$ cat config.mk
export PLATFORM = asap7
export DESIGN_NAME = fetch_queue_ctrl_flat
export DESIGN_NICKNAME = d
export VERILOG_FILES = /design/src/rtl/fetch_queue_ctrl_if.sv /design/src/rtl/fetch_queue_ctrl.sv /design/src/flat_wrapper.sv
export SDC_FILE = /design/constraint.sdc
export NUM_CORES = 1
export LEC_CHECK = 0
export ABC_AREA = 1
export BUFFER_PORTS_ARGS = -buffer_cell BUFx2_ASAP7_75t_R
export CAP_MARGIN = 40
export CELL_PAD_IN_SITES_DETAIL_PLACEMENT = 2
export CELL_PAD_IN_SITES_GLOBAL_PLACEMENT = 2
export CORE_MARGIN = 1.5
export CORE_UTILIZATION = 38
export CORNER = TC
export DETAILED_ROUTE_END_ITERATION = 10
export GPL_ROUTABILITY_DRIVEN = 0
export PLACE_DENSITY_LB_ADDON = 0.1
export SLEW_MARGIN = 30
export SYNTH_ARGS = -nofsm -noshare
export SYNTH_HDL_FRONTEND = slang
export SYNTH_SLANG_ARGS = --single-unit
$ cat constraint.sdc
# times in ps, capacitances in fF
create_clock -name clk -period 413 [get_ports clk]
set_clock_uncertainty 10 [all_clocks]
set_input_delay 61.95 -clock clk [delete_from_list [all_inputs] [get_ports clk]]
set_output_delay 61.95 -clock clk [all_outputs]
set_load 2 [all_outputs]
$ cat src/rtl/fetch_queue_ctrl_if.sv
// Fetch-side bundle: PC register / imem view plus the decode valid/ready channel.
interface fetch_queue_ctrl_if #(
  parameter int unsigned DEPTH = 4
);
  localparam int unsigned CW = $clog2(DEPTH) + 1;

  logic [31:0]   pc_current;
  logic [31:0]   instr_in;
  logic          imem_stall;
  logic          redirect_valid;
  logic [31:0]   redirect_pc;
  logic [31:0]   pc_next;
  logic          pc_write;
  logic          deq_valid;
  logic          deq_ready;
  logic [31:0]   deq_pc;
  logic [31:0]   deq_instr;
  logic [CW-1:0] queue_count;

  modport slave (
    input  pc_current, instr_in, imem_stall, redirect_valid, redirect_pc, deq_ready,
    output pc_next, pc_write, deq_valid, deq_pc, deq_instr, queue_count
  );

  modport master (
    output pc_current, instr_in, imem_stall, redirect_valid, redirect_pc, deq_ready,
    input  pc_next, pc_write, deq_valid, deq_pc, deq_instr, queue_count
  );
endinterface

$ cat src/rtl/fetch_queue_ctrl.sv
// Fetch queue controller: steps the PC, buffers {pc, instr} pairs in a circular
// FIFO for decode, stalls the PC when full and flushes on redirect.
module fetch_queue_ctrl #(
  parameter int unsigned DEPTH    = 4,
  parameter logic [31:0] RESET_PC = 32'h0000_0000
) (
  input  logic              clk,
  input  logic              reset,
  fetch_queue_ctrl_if.slave fq
);
  localparam int unsigned PW = $clog2(DEPTH);
  localparam int unsigned CW = PW + 1;

  logic [PW-1:0] rd_ptr_q, rd_ptr_d;
  logic [PW-1:0] wr_ptr_q, wr_ptr_d;
  logic [CW-1:0] count_q, count_d;
  logic [31:0]   pc_mem_q    [DEPTH];
  logic [31:0]   instr_mem_q [DEPTH];

  logic full;
  logic enq_fire;
  logic deq_fire;

  // Full blocks enqueue even when decode drains this cycle: keeps deq_ready off the PC path.
  assign full     = (count_q == CW'(DEPTH));
  assign enq_fire = reset & ~fq.redirect_valid & ~fq.imem_stall & ~full;
  assign deq_fire = fq.deq_valid & fq.deq_ready;

  assign fq.deq_valid   = reset & (count_q != '0) & ~fq.redirect_valid;
  assign fq.deq_pc      = pc_mem_q[rd_ptr_q];
  assign fq.deq_instr   = instr_mem_q[rd_ptr_q];
  assign fq.queue_count = reset ? count_q : '0;

  always_comb begin
    fq.pc_write = 1'b0;
    fq.pc_next  = fq.pc_current;
    if (!reset) begin
      fq.pc_next = RESET_PC;
    end else if (fq.redirect_valid) begin
      fq.pc_write = 1'b1;
      fq.pc_next  = {fq.redirect_pc[31:2], 2'b00};
    end else if (enq_fire) begin
      fq.pc_write = 1'b1;
      fq.pc_next  = fq.pc_current + 32'd4;
    end
  end

  always_comb begin
    rd_ptr_d = rd_ptr_q;
    wr_ptr_d = wr_ptr_q;
    count_d  = count_q;
    if (fq.redirect_valid) begin
      rd_ptr_d = '0;
      wr_ptr_d = '0;
      count_d  = '0;
    end else begin
      if (enq_fire) wr_ptr_d = wr_ptr_q + PW'(1);
      if (deq_fire) rd_ptr_d = rd_ptr_q + PW'(1);
      count_d = count_q + CW'(enq_fire) - CW'(deq_fire);
    end
  end

  always_ff @(posedge clk) begin
    if (!reset) begin
      rd_ptr_q <= '0;
      wr_ptr_q <= '0;
      count_q  <= '0;
    end else begin
      rd_ptr_q <= rd_ptr_d;
      wr_ptr_q <= wr_ptr_d;
      count_q  <= count_d;
    end
  end

  always_ff @(posedge clk) begin
    if (enq_fire) begin
      pc_mem_q[wr_ptr_q]    <= fq.pc_current;
      instr_mem_q[wr_ptr_q] <= fq.instr_in;
    end
  end
endmodule

$ cat src/flat_wrapper.sv
// flat-port wrapper written by rule: the top's interface ports become plain ports
module fetch_queue_ctrl_flat 
#(
  parameter int unsigned DEPTH    = 4,
  parameter logic [31:0] RESET_PC = 32'h0000_0000
)
  (clk, reset, fq_pc_current, fq_instr_in, fq_imem_stall, fq_redirect_valid, fq_redirect_pc, fq_deq_ready, fq_pc_next, fq_pc_write, fq_deq_valid, fq_deq_pc, fq_deq_instr, fq_queue_count);
  fetch_queue_ctrl_if #(.DEPTH(DEPTH)) fq_i ();
  input  logic clk;
  input  logic reset;
  input wire logic [$bits(fq_i.pc_current)-1:0] fq_pc_current;
  input wire logic [$bits(fq_i.instr_in)-1:0] fq_instr_in;
  input wire logic [$bits(fq_i.imem_stall)-1:0] fq_imem_stall;
  input wire logic [$bits(fq_i.redirect_valid)-1:0] fq_redirect_valid;
  input wire logic [$bits(fq_i.redirect_pc)-1:0] fq_redirect_pc;
  input wire logic [$bits(fq_i.deq_ready)-1:0] fq_deq_ready;
  output wire logic [$bits(fq_i.pc_next)-1:0] fq_pc_next;
  output wire logic [$bits(fq_i.pc_write)-1:0] fq_pc_write;
  output wire logic [$bits(fq_i.deq_valid)-1:0] fq_deq_valid;
  output wire logic [$bits(fq_i.deq_pc)-1:0] fq_deq_pc;
  output wire logic [$bits(fq_i.deq_instr)-1:0] fq_deq_instr;
  output wire logic [$bits(fq_i.queue_count)-1:0] fq_queue_count;
  assign fq_i.pc_current = fq_pc_current;
  assign fq_i.instr_in = fq_instr_in;
  assign fq_i.imem_stall = fq_imem_stall;
  assign fq_i.redirect_valid = fq_redirect_valid;
  assign fq_i.redirect_pc = fq_redirect_pc;
  assign fq_i.deq_ready = fq_deq_ready;
  assign fq_pc_next = fq_i.pc_next;
  assign fq_pc_write = fq_i.pc_write;
  assign fq_deq_valid = fq_i.deq_valid;
  assign fq_deq_pc = fq_i.deq_pc;
  assign fq_deq_instr = fq_i.deq_instr;
  assign fq_queue_count = fq_i.queue_count;
  fetch_queue_ctrl #(.DEPTH(DEPTH), .RESET_PC(RESET_PC)) u_core (.clk(clk), .reset(reset), .fq(fq_i));
endmodule
$ cat asap7_excerpts/config.mk
# Excerpt of asap7/config.mk
# The design's config.mk overrides what is set with ?=.
export DONT_USE_CELLS          = *x1p*_ASAP7* *xp*_ASAP7*
export DONT_USE_CELLS          += SDF* ICG*
export MIN_ROUTING_LAYER       ?= M2
export MIN_CLK_ROUTING_LAYER   ?= M4
export MAX_ROUTING_LAYER       ?= M7
$ cat asap7_excerpts/tech.lef
# Excerpt of asap7/lef/asap7_tech_1x_201209.lef
LAYER M1
  TYPE ROUTING ;
  DIRECTION VERTICAL ;
  PITCH 0.036 ;
  WIDTH 0.018 ;
END M1
LAYER M2
  TYPE ROUTING ;
  DIRECTION HORIZONTAL ;
  WIDTH 0.018 ;
  PITCH 0.045 0.036 ;
END M2
LAYER M3
  TYPE ROUTING ;
  DIRECTION VERTICAL ;
  PITCH 0.036 ;
  WIDTH 0.018 ;
END M3
LAYER M4
  TYPE ROUTING ;
  DIRECTION HORIZONTAL ;
  PITCH 0.048 ;
  WIDTH 0.024 ;
END M4
LAYER M5
  TYPE ROUTING ;
  DIRECTION VERTICAL ;
  PITCH 0.048 ;
  WIDTH 0.024 ;
END M5
LAYER M6
  TYPE ROUTING ;
  DIRECTION HORIZONTAL ;
  PITCH 0.064 ;
  WIDTH 0.032 ;
END M6
LAYER M7
  TYPE ROUTING ;
  DIRECTION VERTICAL ;
  PITCH 0.064 ;
  WIDTH 0.032 ;
  TYPE ROUTING ;
  DIRECTION VERTICAL ;
END M7
# Excerpt of asap7/lef/asap7sc7p5t_28_R_1x_220121a.lef
SITE asap7sc7p5t
  CLASS CORE ;
  SIZE 0.054 BY 0.270 ;
END asap7sc7p5t
$ cat asap7_excerpts/setRC.tcl
# Excerpt of asap7/setRC.tcl
# Resistance in kohm and capacitance in fF, per um of wire. Final timing uses extracted values instead.
set_layer_rc -layer M2 -resistance 4.62311E-02 -capacitance 1.84542E-01
set_layer_rc -layer M3 -resistance 3.63251E-02 -capacitance 1.53955E-01
set_layer_rc -layer M4 -resistance 2.03083E-02 -capacitance 1.89434E-01
set_layer_rc -layer M5 -resistance 1.93005E-02 -capacitance 1.71593E-01
set_layer_rc -layer M6 -resistance 1.18619E-02 -capacitance 1.76146E-01
set_layer_rc -layer M7 -resistance 1.25311E-02 -capacitance 1.47030E-01
set_wire_rc -signal -resistance 3.23151E-02 -capacitance 1.73323E-01
set_wire_rc -clock -resistance 5.13971E-02 -capacitance 1.44549E-01
$ cat asap7_excerpts/cells.lib
/* An excerpt, not the whole library; the values are those that the flow read. It holds, for a
   selection of cell families, the type with the most total area after synthesis of run 1. Some
   cells of the worst setup path after layout of run 1 are included. Some of that path's arcs have
   their delay table, with only the index points near the path's slews and loads. Where several
   tables fit an arc's edges, the slowest sets its delay; tables that set no delay on this path are
   left out. Units and nominal conditions, the same in each file, are given once. Other cells,
   attributes and tables are omitted. */
/* asap7/lib/NLDM/asap7sc7p5t_AO_RVT_TT_nldm_211120.lib.gz */
library (asap7sc7p5t_AO_RVT_TT_nldm_211120) {
  delay_model : table_lookup;
  capacitive_load_unit (1,ff);
  leakage_power_unit : "1pW";
  time_unit : "1ps";
  voltage_unit : "1V";
  nom_temperature : 25;
  nom_voltage : 0.7;
  operating_conditions (PVT_0P7V_25C) {
    process : 1;
    temperature : 25;
    voltage : 0.7;
  }
  cell (AO21x1_ASAP7_75t_R) {
    area : 0.08748;
    leakage_power () {
      value : 121.333;
    }
    pin (Y) {
      direction : output;
      function : "(A1 * A2) + (B)";
    }
    pin (A1) {
      direction : input;
      capacitance : 0.556025;
    }
    pin (A2) {
      direction : input;
      capacitance : 0.57002;
    }
    pin (B) {
      direction : input;
      capacitance : 0.570737;
    }
  }
}
/* asap7/lib/NLDM/asap7sc7p5t_INVBUF_RVT_TT_nldm_220122.lib.gz */
library (asap7sc7p5t_INVBUF_RVT_TT_nldm_211120) {
  lu_table_template (delay_template_7x7_x1) {
    variable_1 : input_net_transition;
    variable_2 : total_output_net_capacitance;
  }
  cell (BUFx6f_ASAP7_75t_R) {
    area : 0.1458;
    pin (Y) {
      direction : output;
      function : "A";
      timing () {
        related_pin : "A";
        timing_sense : positive_unate;
        timing_type : combinational;
        cell_rise (delay_template_7x7_x1) {
          index_1 ("5, 10, 20, 40");
          index_2 ("2.88, 5.76");
          values ( \
            "14.6889, 17.1104", \
            "16.4199, 18.8364", \
            "19.7255, 22.1322", \
            "24.7103, 27.1907" \
          );
        }
      }
    }
    pin (A) {
      direction : input;
      capacitance : 1.20287;
    }
  }
  cell (INVx2_ASAP7_75t_R) {
    area : 0.05832;
    pin (Y) {
      direction : output;
      function : "!A";
      timing () {
        related_pin : "A";
        timing_sense : negative_unate;
        timing_type : combinational;
        cell_rise (delay_template_7x7_x1) {
          index_1 ("20, 40, 80");
          index_2 ("2.88, 5.76");
          values ( \
            "14.8192, 20.7805", \
            "20.0835, 27.8112", \
            "27.2426, 38.1003" \
          );
        }
      }
    }
    pin (A) {
      direction : input;
      capacitance : 1.19281;
    }
  }
}
/* asap7/lib/NLDM/asap7sc7p5t_OA_RVT_TT_nldm_211120.lib.gz */
library (asap7sc7p5t_OA_RVT_TT_nldm_211120) {
  lu_table_template (delay_template_7x7_x1) {
    variable_1 : input_net_transition;
    variable_2 : total_output_net_capacitance;
  }
  cell (OA21x2_ASAP7_75t_R) {
    area : 0.10206;
    leakage_power () {
      value : 177.822;
    }
    pin (Y) {
      direction : output;
      function : "(A1 * B) + (A2 * B)";
      timing () {
        related_pin : "A1";
        timing_sense : positive_unate;
        timing_type : combinational;
        cell_rise (delay_template_7x7_x1) {
          index_1 ("5, 10, 20, 40");
          index_2 ("1.44, 2.88");
          values ( \
            "21.0349, 24.7127", \
            "22.5516, 26.2269", \
            "25.8528, 29.4723", \
            "31.4207, 35.1185" \
          );
        }
      }
    }
    pin (A1) {
      direction : input;
      capacitance : 0.554684;
    }
    pin (A2) {
      direction : input;
      capacitance : 0.584891;
    }
    pin (B) {
      direction : input;
      capacitance : 0.572654;
    }
  }
}
/* asap7/lib/NLDM/asap7sc7p5t_SEQ_RVT_TT_nldm_220123.lib */
library (asap7sc7p5t_SEQ_RVT_TT_nldm_220123) {
  lu_table_template (delay_template_7x7) {
    variable_1 : input_net_transition;
    variable_2 : total_output_net_capacitance;
  }
  cell (DFFHQNx1_ASAP7_75t_R) {
    area : 0.2916;
    leakage_power () {
      value : 229.737;
    }
    pin (QN) {
      direction : output;
      function : "IQN";
      timing () {
        related_pin : "CLK";
        timing_sense : non_unate;
        timing_type : rising_edge;
        cell_fall (delay_template_7x7) {
          index_1 ("10, 20");
          index_2 ("0.72, 1.44, 2.88, 5.76");
          values ( \
            "47.1353, 52.3665, 60.6831, 73.1098", \
            "50.4067, 55.6394, 63.9543, 76.3841" \
          );
        }
      }
    }
    pin (CLK) {
      direction : input;
      capacitance : 0.474736;
    }
    pin (D) {
      direction : input;
      capacitance : 0.558822;
    }
    ff (IQN,IQNN) {
      clocked_on : "CLK";
      next_state : "!D";
    }
  }
}
/* asap7/lib/NLDM/asap7sc7p5t_SIMPLE_RVT_TT_nldm_211120.lib.gz */
library (asap7sc7p5t_SIMPLE_RVT_TT_nldm_211120) {
  lu_table_template (delay_template_7x7_x1) {
    variable_1 : input_net_transition;
    variable_2 : total_output_net_capacitance;
  }
  cell (NAND2x1_ASAP7_75t_R) {
    area : 0.08748;
    leakage_power () {
      value : 91.2355;
    }
    pin (Y) {
      direction : output;
      function : "(!A) + (!B)";
    }
    pin (A) {
      direction : input;
      capacitance : 0.990183;
    }
    pin (B) {
      direction : input;
      capacitance : 0.990331;
    }
  }
  cell (NAND2x2_ASAP7_75t_R) {
    area : 0.1458;
    pin (Y) {
      direction : output;
      function : "(!A) + (!B)";
      timing () {
        related_pin : "B";
        timing_sense : negative_unate;
        timing_type : combinational;
        cell_rise (delay_template_7x7_x1) {
          index_1 ("20, 40, 80");
          index_2 ("2.88, 5.76, 11.52");
          values ( \
            "16.9193, 22.8014, 34.3481", \
            "22.6464, 30.0821, 42.0118", \
            "30.8978, 40.9095, 56.0028" \
          );
        }
      }
    }
    pin (A) {
      direction : input;
      capacitance : 1.92205;
    }
    pin (B) {
      direction : input;
      capacitance : 2.03952;
    }
  }
  cell (NOR2x1_ASAP7_75t_R) {
    area : 0.08748;
    pin (Y) {
      direction : output;
      function : "(!A * !B)";
      timing () {
        related_pin : "A";
        timing_sense : negative_unate;
        timing_type : combinational;
        cell_fall (delay_template_7x7_x1) {
          index_1 ("20, 40, 80");
          index_2 ("0.72, 1.44");
          values ( \
            "13.661, 16.4268", \
            "18.1092, 21.9899", \
            "24.4864, 29.4085" \
          );
        }
      }
    }
    pin (A) {
      direction : input;
      capacitance : 1.00136;
    }
    pin (B) {
      direction : input;
      capacitance : 1.01718;
    }
  }
  cell (XOR2x2_ASAP7_75t_R) {
    area : 0.16038;
    pin (Y) {
      direction : output;
      function : "(A * !B) + (!A * B)";
      timing () {
        related_pin : "A";
        timing_sense : negative_unate;
        timing_type : combinational;
        when : "B";
        cell_rise (delay_template_7x7_x1) {
          index_1 ("10, 20, 40, 80");
          index_2 ("1.44, 2.88");
          values ( \
            "33.7981, 37.603", \
            "37.0541, 40.8184", \
            "42.2355, 46.0374", \
            "49.7168, 53.4988" \
          );
        }
      }
    }
    pin (A) {
      direction : input;
      capacitance : 0.920837;
    }
    pin (B) {
      direction : input;
      capacitance : 0.972031;
    }
  }
}
The excerpt's cells in the synthesized netlist of run 1
{"cell": "DFFHQNx1", "n": 265, "total_area_um2": 77.274}
{"cell": "NAND2x1", "n": 392, "total_area_um2": 34.292}
{"cell": "OA21x2", "n": 277, "total_area_um2": 28.271}
{"cell": "AO21x1", "n": 267, "total_area_um2": 23.357}
{"cell": "NOR2x1", "n": 48, "total_area_um2": 4.199}
{"cell": "XOR2x2", "n": 18, "total_area_um2": 2.887}
{"cell": "BUFx6f", "n": 17, "total_area_um2": 2.479}
{"cell": "NAND2x2", "n": 5, "total_area_um2": 0.729}
{"cell": "INVx2", "n": 1, "total_area_um2": 0.058}
{"cell": "other types (19)", "n": 285, "total_area_um2": 25.136}
{"cell": "total", "n": 1575, "total_area_um2": 198.682}

Slew, load and delay along the final worst setup path of run 1
Extracted parasitics: loads include the wires, and delays are computed at the effective capacitance, not at the whole load.
{"block": "layout_launch", "kind": "register -> output", "launch_clock_arrival_ps": 88.5}
{"cell": "DFFHQNx1", "pins": "CLK to QN", "edges": "rise to fall", "wire_delay_in_ps": 0.0, "input_transition_ps": 16.1, "fanout": 2, "load_cap_fF": 2.04, "cell_delay_ps": 57.7}
{"cell": "INVx2", "pins": "A to Y", "edges": "fall to rise", "wire_delay_in_ps": 0.2, "input_transition_ps": 29.9, "fanout": 3, "load_cap_fF": 4.09, "cell_delay_ps": 20.0}
{"cell": "NAND3x2", "pins": "A to Y", "edges": "rise to fall", "wire_delay_in_ps": 0.5, "input_transition_ps": 25.6, "fanout": 2, "load_cap_fF": 3.26, "cell_delay_ps": 15.2}
{"cell": "NAND2x2", "pins": "A to Y", "edges": "fall to rise", "wire_delay_in_ps": 0.3, "input_transition_ps": 19.3, "fanout": 5, "load_cap_fF": 8.50, "cell_delay_ps": 28.7}
{"cell": "INVx3", "pins": "A to Y", "edges": "rise to fall", "wire_delay_in_ps": 2.7, "input_transition_ps": 47.5, "fanout": 2, "load_cap_fF": 4.57, "cell_delay_ps": 18.7}
{"cell": "NAND2x2", "pins": "B to Y", "edges": "fall to rise", "wire_delay_in_ps": 0.3, "input_transition_ps": 22.5, "fanout": 3, "load_cap_fF": 3.76, "cell_delay_ps": 19.4}
{"cell": "NOR2x1", "pins": "A to Y", "edges": "rise to fall", "wire_delay_in_ps": 0.2, "input_transition_ps": 26.4, "fanout": 1, "load_cap_fF": 1.13, "cell_delay_ps": 16.8}
{"cell": "XOR2x2", "pins": "A to Y", "edges": "fall to rise", "wire_delay_in_ps": 0.1, "input_transition_ps": 24.0, "fanout": 1, "load_cap_fF": 0.86, "cell_delay_ps": 36.5}
{"cell": "OA21x2", "pins": "A1 to Y", "edges": "rise to rise", "wire_delay_in_ps": 0.1, "input_transition_ps": 10.5, "fanout": 1, "load_cap_fF": 1.36, "cell_delay_ps": 22.5}
{"cell": "BUFx6f", "pins": "A to Y", "edges": "rise to rise", "wire_delay_in_ps": 0.1, "input_transition_ps": 12.4, "fanout": 1, "load_cap_fF": 2.63, "cell_delay_ps": 16.9}
{"block": "layout_capture", "arrival_ps": 345.8, "required_ps": 341.0, "setup_slack_ps": -4.8}

==> summary.md, run 1 <==
| Metric | Value |
|---|---|
| Crit end category | primary output |
| Via count of the first global-routing pass | 13900 |
| I/O pin cnt | 202 |
| Fill count | 3230 |
| Worst reg2reg path startpoint | u_core.count_q[2]$_SDFF_PP0_ |
| Final setup violation count | 4 |
| Avg Synthesized Cell Area | 0.126 um^2 |
| Layout cell share with drive strength beyond 1 | 0.374 |
| HP Start | fq_pc_current[12] |
| Cell leakage power | 218 nW |
| Crit-path cells | INVx2 > NAND3x2 > NAND2x2 > INVx3 > NAND2x2 > NOR2x1 > XOR2x2 > OA21x2 > BUFx6f |
| CTS tree | done |
| #FFs+latches synth | 265 |
| Clk buf depth | 3 |
| Seq/Total Area, Yosys | 0.389 |
| Routed WL | 4.95 mm |
| Initial Utilization | 0.384 |
| CP max-delay cell | DFFHQNx1 |
| Post-Syn Instances | around 1600 |
| Part of the cycle the worst path needs | 1.01 |
| Outcome | finished, violations left |
| Switching share of total power | 0.254 |
| Final min period | 418 ps |
| Pint | 0.00138 W |
| Max-Cap Viols | 0 |
| Buffers on Ports | 199 |
| Die Ht | between 20 and 30 um |
| Clock Latency Late Sink | just under 90 ps |
| CTS H-tree depth | 1 |
| Crit path to | fq_pc_next[16] |
| Hold Fails Final Rpt | 0 |
| Fmax | 2390 MHz |
| Clock slew at reported path FFs | 18 ps |
| Instance count on the critical path | 9 |
| Synth top area share | 0.389 |
| Root Driver | BUFx8 |
| Core Area | ~520 um^2 |
| Critical Path Start | u_core.count_q[2]$_SDFF_PP0_ |
| Die width | roughly 26 um |
| WL per Instance | 2.57 um |
| Synth cell types | 28 |
| Final Max Tran Viols | 0 |
| Failing checks | negative setup slack |
| Syn nets | 1677 |
| Dpl hpwl | 3.27 mm |
| Worst Tran Pin Value | 139 ps |
| Cells after DPL | between 1500 and 2000 |
| Reg2reg path depth | 10 |
| Top post-synthesis cells by count | 392 x NAND2x1, 277 x OA21x2, 267 x AO21x1, 265 x DFFHQNx1, 85 x BUFx2 |
| Crit start category | flop |
| CTS Buf Count | 17 |
| Layout area overhead | 13.3% |
| CP required | 341 ps |
| Crit path largest cell delay | 58 ps |
| Row Count | 84 |
| Power Total | about 0.0018 W |
| DR vias/cell | between 7 and 8 |
| GR Util All Layers | 0.0861 |
| R2R Setup Slk | 46 ps |
| Yosys warns | 1 |
| Sw power | 0.000470 W |
| Area of the multi-input gates | 108 um^2 |
| DRT antenna net count | 0 |
| Critical path type | flop to primary output |
| CP Data Arrival Time | 346 ps |
| Maximum VDD drop | 0.00252 V |
| Post-synth top flop | DFFHQNx1 |
| Mapped Area | 199 um^2 |
| FF/Latch Area | 77.3 um^2 |
| Initial DRC Count | 215 |
| Wire length of the first global-routing pass | 7.53 mm |
| Relative slew slack | 0.564 |
| Hold Path Depth | 2 |
| First-pass iteration count of the detailed router | 3 |
| Setup ws final | -4.77 ps |
| CTS sink cnt | 265 |
| Area of the die | around 670 um^2 |
| Sequential power share | 0.478 |
| # diodes | 0 |
| Vias | 14000 |
| HP Class | primary input to flop |
| DR DRC count | 0 |
| Worst-path maximum fanout | 5 |
| Logic gate share of total power | 0.200 |
| GRT Residual Overflow | 0 |
| CP delay by family, top | simple AND/OR/NAND/NOR gates |
| Power per cell area | ~8200 nW/um^2 |
| RSZ-0062 raised after global routing | true |
| Pin count of the biggest net entering global routing | ~90 |
| Crit path buffers/inverters | 3 |
| RR Endpoint | u_core.instr_mem_q[2][8]$_DFFE_PP_ |
| Cell mode on critical path | NAND2x2 |
| Largest area contributor in the netlist | DFFHQNx1 |
| Final nets | 1855 |
| Count leader, synth | NAND2x1 |
| Clock power share | 0.322 |
| Top cells by area, synth | DFFHQNx1 39%, NAND2x1 17%, OA21x2 14%, AO21x1 12%, BUFx2 3.1% |
| Cell Count, Final, Fillers Out | between 1500 and 2000 |
| FFs w/ async S/R, synth | 0 |
[repair_timing]
action,in CTS,in global routing
resized for setup,12,56
endpoints found under the setup margin,60,51
endpoints found under the hold margin,180,1
cloned,0,1
setup buffers,4,9
hold buffers,45,1
pin swaps,2,8
[how the worst min path moves through the flow]
stage	to
after CTS	u_core.pc_mem_q[1][4]$_DFFE_PP_
after global routing	u_core.pc_mem_q[3][19]$_DFFE_PP_
after floorplan	u_core.instr_mem_q[3][31]$_DFFE_PP_
final	u_core.pc_mem_q[3][12]$_DFFE_PP_
after detailed placement	flop
after global placement	flop
[registers in the layout, summed over array words and instances, names as in the netlist, named ones only]
name / count
u_core.rd_ptr_q: 2
u_core.count_q: 3
u_core.wr_ptr_q: 2
u_core.instr_mem_q: 128
u_core.pc_mem_q: 128
[layer usage]
metal / vias up / track usage / wire length (um)
M2: 7927 / 0.204 / 2180
M6: 0 / 0 / 0
M3: 449 / 0.172 / 2300
M4: 111 / 0.0274 / 347
M1: 5537 / - / -
M5: 0 / 0.0162 / 124
M7: - / 0 / 0
[cell type report]
| type | instances | area share |
|---|---|---|
| clock inverters | 1 | 0.000648 |
| inverters | 57 | 0.0119 |
| repair buffers | 290 | 0.112 |
| clock buffers | 26 | 0.0288 |
| flip-flops and latches | 265 | 0.344 |
| well taps | 168 | 0.0218 |
| multi-input cells | 1122 | 0.481 |
[metrics by stage]
step	TNS, ps	cell area [um^2]	util	hold slack [ps]	setup slack (ps)
floorplan	0	199	-	53.2	52.2
CTS	-118	222	0.428	0.465	-13.6
global placement	0	211	0.408	52.4	32.3
detailed placement	0	211	0.408	53.2	31.4
finish	-9.21	225	0.435	3.49	-4.77
global route	-205	225	0.435	0.681	-19.5
[cell families (layout without fill, tap and decap cells)]
kind of cell    Yosys count  after routing  synth area share
compound gates          599            599             0.292
xor+xnor                 19             19            0.0153
fa+ha+maj                 1              1           0.00103
simple gates            503            503             0.233
buf+inv                 188            374            0.0698
flops                   265            265             0.389
[power by group through the flow]
stage          Sequential, W  Clock (W)  Combinational [W]
6_report            0.000884   0.000595           0.000370
3_5_place_dp        0.000908          0           0.000359
3_3_place_gp        0.000907          0           0.000356
5_1_grt             0.000886   0.000625           0.000391
2_1_floorplan       0.000904          0           0.000265
4_1_cts             0.000885   0.000606           0.000369
[placed cells by master (no fill, tap or decap), types with 2 or more instances in the layout]
| cell | n |
|---|---|
| INVx3 | 3 |
| AOI21x1 | 24 |
| DFFHQNx1 | 261 |
| BUFx16f | 15 |
| AND2x2 | 14 |
| NOR2x1 | 45 |
| AND2x4 | 5 |
| AO21x1 | 267 |
| BUFx4f | 6 |
| BUFx6f | 16 |
| OR3x1 | 4 |
| OAI21x1 | 27 |
| BUFx24 | 3 |
| BUFx3 | 38 |
| NAND2x1 | 389 |
| AO32x1 | 3 |
| INVx1 | 51 |
| XOR2x2 | 18 |
| OA21x2 | 277 |
| DFFHQNx2 | 3 |
| INVx2 | 2 |
| BUFx2 | 225 |
| BUFx8 | 3 |
| NAND2x2 | 8 |
| BUFx12f | 5 |
| BUFx10 | 5 |
| NAND3x1 | 15 |
| NOR2x2 | 5 |
| NOR3x1 | 6 |
| AND3x1 | 9 |
No activity file was read; power rests on OpenSTA's default activity.
==> run 2: changes to the inputs <==
==> constraint.sdc (replaced) <==
# times in ps, capacitances in fF
create_clock -name clk -period 420 [get_ports clk]
set_clock_uncertainty 10 [all_clocks]
set_input_delay 63 -clock clk [delete_from_list [all_inputs] [get_ports clk]]
set_output_delay 63 -clock clk [all_outputs]
set_load 2 [all_outputs]
==> summary.md, run 2 (synthesized netlist as in run 1, its figures left out) <==
| Metric | Value |
|---|---|
| Outcome | complete, no violations |
| Area of the die | 669 um^2 |
| CTS H-tree depth | 1 |
| Switching share of total power | 0.259 |
| HP Class | primary input to flop |
| CP delay by family, top | simple AND/OR/NAND/NOR gates |
| Clk buf depth | 3 |
| Worst Hold Slack | approximately 3.7 ps |
| Via count of the first global-routing pass | 13800 |
| Power Total | 0.00178 W |
| Die Ht | 25.9 um |
| CTS tree | done |
| WL per Instance | between 2 and 3 um |
| # diodes | 0 |
| CTS sink cnt | 265 |
| Row Count | 84 |
| Layout Utilization | 0.434 |
| Final setup violation count | 0 |
| RSZ-0062 raised after global routing | true |
| Power per cell area | approximately 7900 nW/um^2 |
| Sequential power share | 0.489 |
| Logic gate share of total power | 0.203 |
| Crit end category | primary output |
| Cell mode on critical path | NAND2x2 |
| Layout cell share with drive strength beyond 1 | 0.374 |
| Fill count | about 3200 |
| Relative slew slack | 0.235 |
| Clock slew at reported path FFs | 16 ps |
| Commonest non-fill, non-tap cell in the layout | NAND2x1 |
| Maximum VDD drop | 0.00251 V |
| Commonest non-fill, non-tap cells in the layout | 389 x NAND2x1, 277 x OA21x2, 267 x AO21x1 |
| DRT antenna net count | 0 |
| Clock power share | 0.309 |
| Max-Cap Viols | 0 |
| Worst Tran Pin Value | 245 ps |
| DR DRC count | 0 |
| Wire length of the first global-routing pass | 7.47 mm |
| Crit-path cells | INVx2 > NAND3x2 > NAND2x2 > INVx3 > NAND2x2 > NOR3x1 > XOR2x2 > AOI21x1 > BUFx3 |
| FF/Latch Area | approximately 77 um^2 |
| Crit path largest cell delay | ~57 ps |
| Area of the multi-input gates | around 110 um^2 |
| Vias | 13800 |
| Top flop regs | u_core.instr_mem_q (128), u_core.pc_mem_q (128), u_core.count_q (3) |
| CTS Buf Count | 17 |
| Dpl hpwl | 3.28 mm |
| Core Area | 518 um^2 |
| GRT Residual Overflow | 0 |
| Clock Latency Late Sink | 87 ps |
| Part of the cycle the worst path needs | 0.989 |
| Final nets | 1858 |
| Routed WL | ~4.9 mm |
| Crit path buffers/inverters | 3 |
| CP Data Arrival Time | 342 ps |
| Worst-path maximum fanout | 4 |
| Die width | 25.9 um |
| Layout area overhead | 13.1% |
| Pin count of the biggest net entering global routing | 91 |
| Root Driver | BUFx8 |
| GR Util All Layers | 0.0855 |
| Critical path type | flop to primary output |
| Cell leakage power | 219 nW |
| Final Max Tran Viols | 0 |
| CP required | 347 ps |
| DR vias/cell | 7.17 |
| CP max-delay cell | DFFHQNx1 |
| Hold Fails Final Rpt | 0 |
| I/O pin cnt | 202 |
| First-pass iteration count of the detailed router | 4 |
| Sw power | approximately 0.00046 W |
| Initial DRC Count | between 100 and 150 |
| Pint | 0.00132 W |
| Final min period | 415 ps |
| Fmax | 2410 MHz |
| Crit start category | flop |
| Initial Utilization | 0.384 |
| Buffers on Ports | approximately 200 |
-- run 2: changes by cell type in the layout (fill, tap and decap cells not counted), sizes merged --
| cell | delta |
|---|---|
| INV | +2 |
-- run 2: cell type report --
type | count | share of cell area
multi-input combinational | 1122 | 0.481
clock inverter | 3 | 0.00143
sequential | 265 | 0.344
tap | 168 | 0.0218
inverter | 57 | 0.0119
clock buffer | 23 | 0.0254
timing repair buffer | 293 | 0.114
-- run 2: stage by stage --
step	setup WS [ps]	cells	cell area [um^2]	TNS [ps]
after floorplan	58.1	1575	199	0
after global placement	31.4	1842	211	0
after detailed placement	31.0	1844	212	0
after CTS	-2.71	1916	222	-10.2
after global routing	-10.4	1931	225	-74.2
final	4.82	1931	225	0
-- run 2: path summary, 6_finish.rpt --
path	start	end	slack, ps	cells past startpoint
setup / recovery	u_core.count_q[2]$_SDFF_PP0_	fq_pc_next[24]	5	9
hold / removal	fq_pc_current[31]	u_core.pc_mem_q[1][31]$_DFFE_PP_	4	2
setup reg to reg	u_core.count_q[2]$_SDFF_PP0_	u_core.pc_mem_q[3][11]$_DFFE_PP_	5	10
hold reg to reg	u_core.instr_mem_q[3][30]$_DFFE_PP_	u_core.instr_mem_q[3][30]$_DFFE_PP_	55	2
-- run 2: repair_timing --
item / 4_1_cts / 5_1_grt
resized for setup: 16 / 41
pin swaps: 1 / 14
cloned: 1 / 1
setup buffers: 4 / 12
hold buffers: 41 / 1
endpoints found under the hold margin: 156 / 2
endpoints found under the setup margin: 81 / 61
-- run 2: power by group through the flow --
stage / Sequential (W) / Clock (W) / Combinational (W)
4_1_cts: 0.000870 / 0.000561 / 0.000361
6_report: 0.000869 / 0.000549 / 0.000360
3_5_place_dp: 0.000892 / 0 / 0.000352
2_1_floorplan: 0.000889 / 0 / 0.000260
3_3_place_gp: 0.000892 / 0 / 0.000349
5_1_grt: 0.000871 / 0.000581 / 0.000380
-- run 2: layer usage --
metal,vias up,routed length [um],GRT usage
M7,-,0,0
M6,0,0,0
M5,0,116,0.0154
M4,109,339,0.0268
M3,441,2250,0.171
M2,7756,2180,0.203
M1,5541,-,-
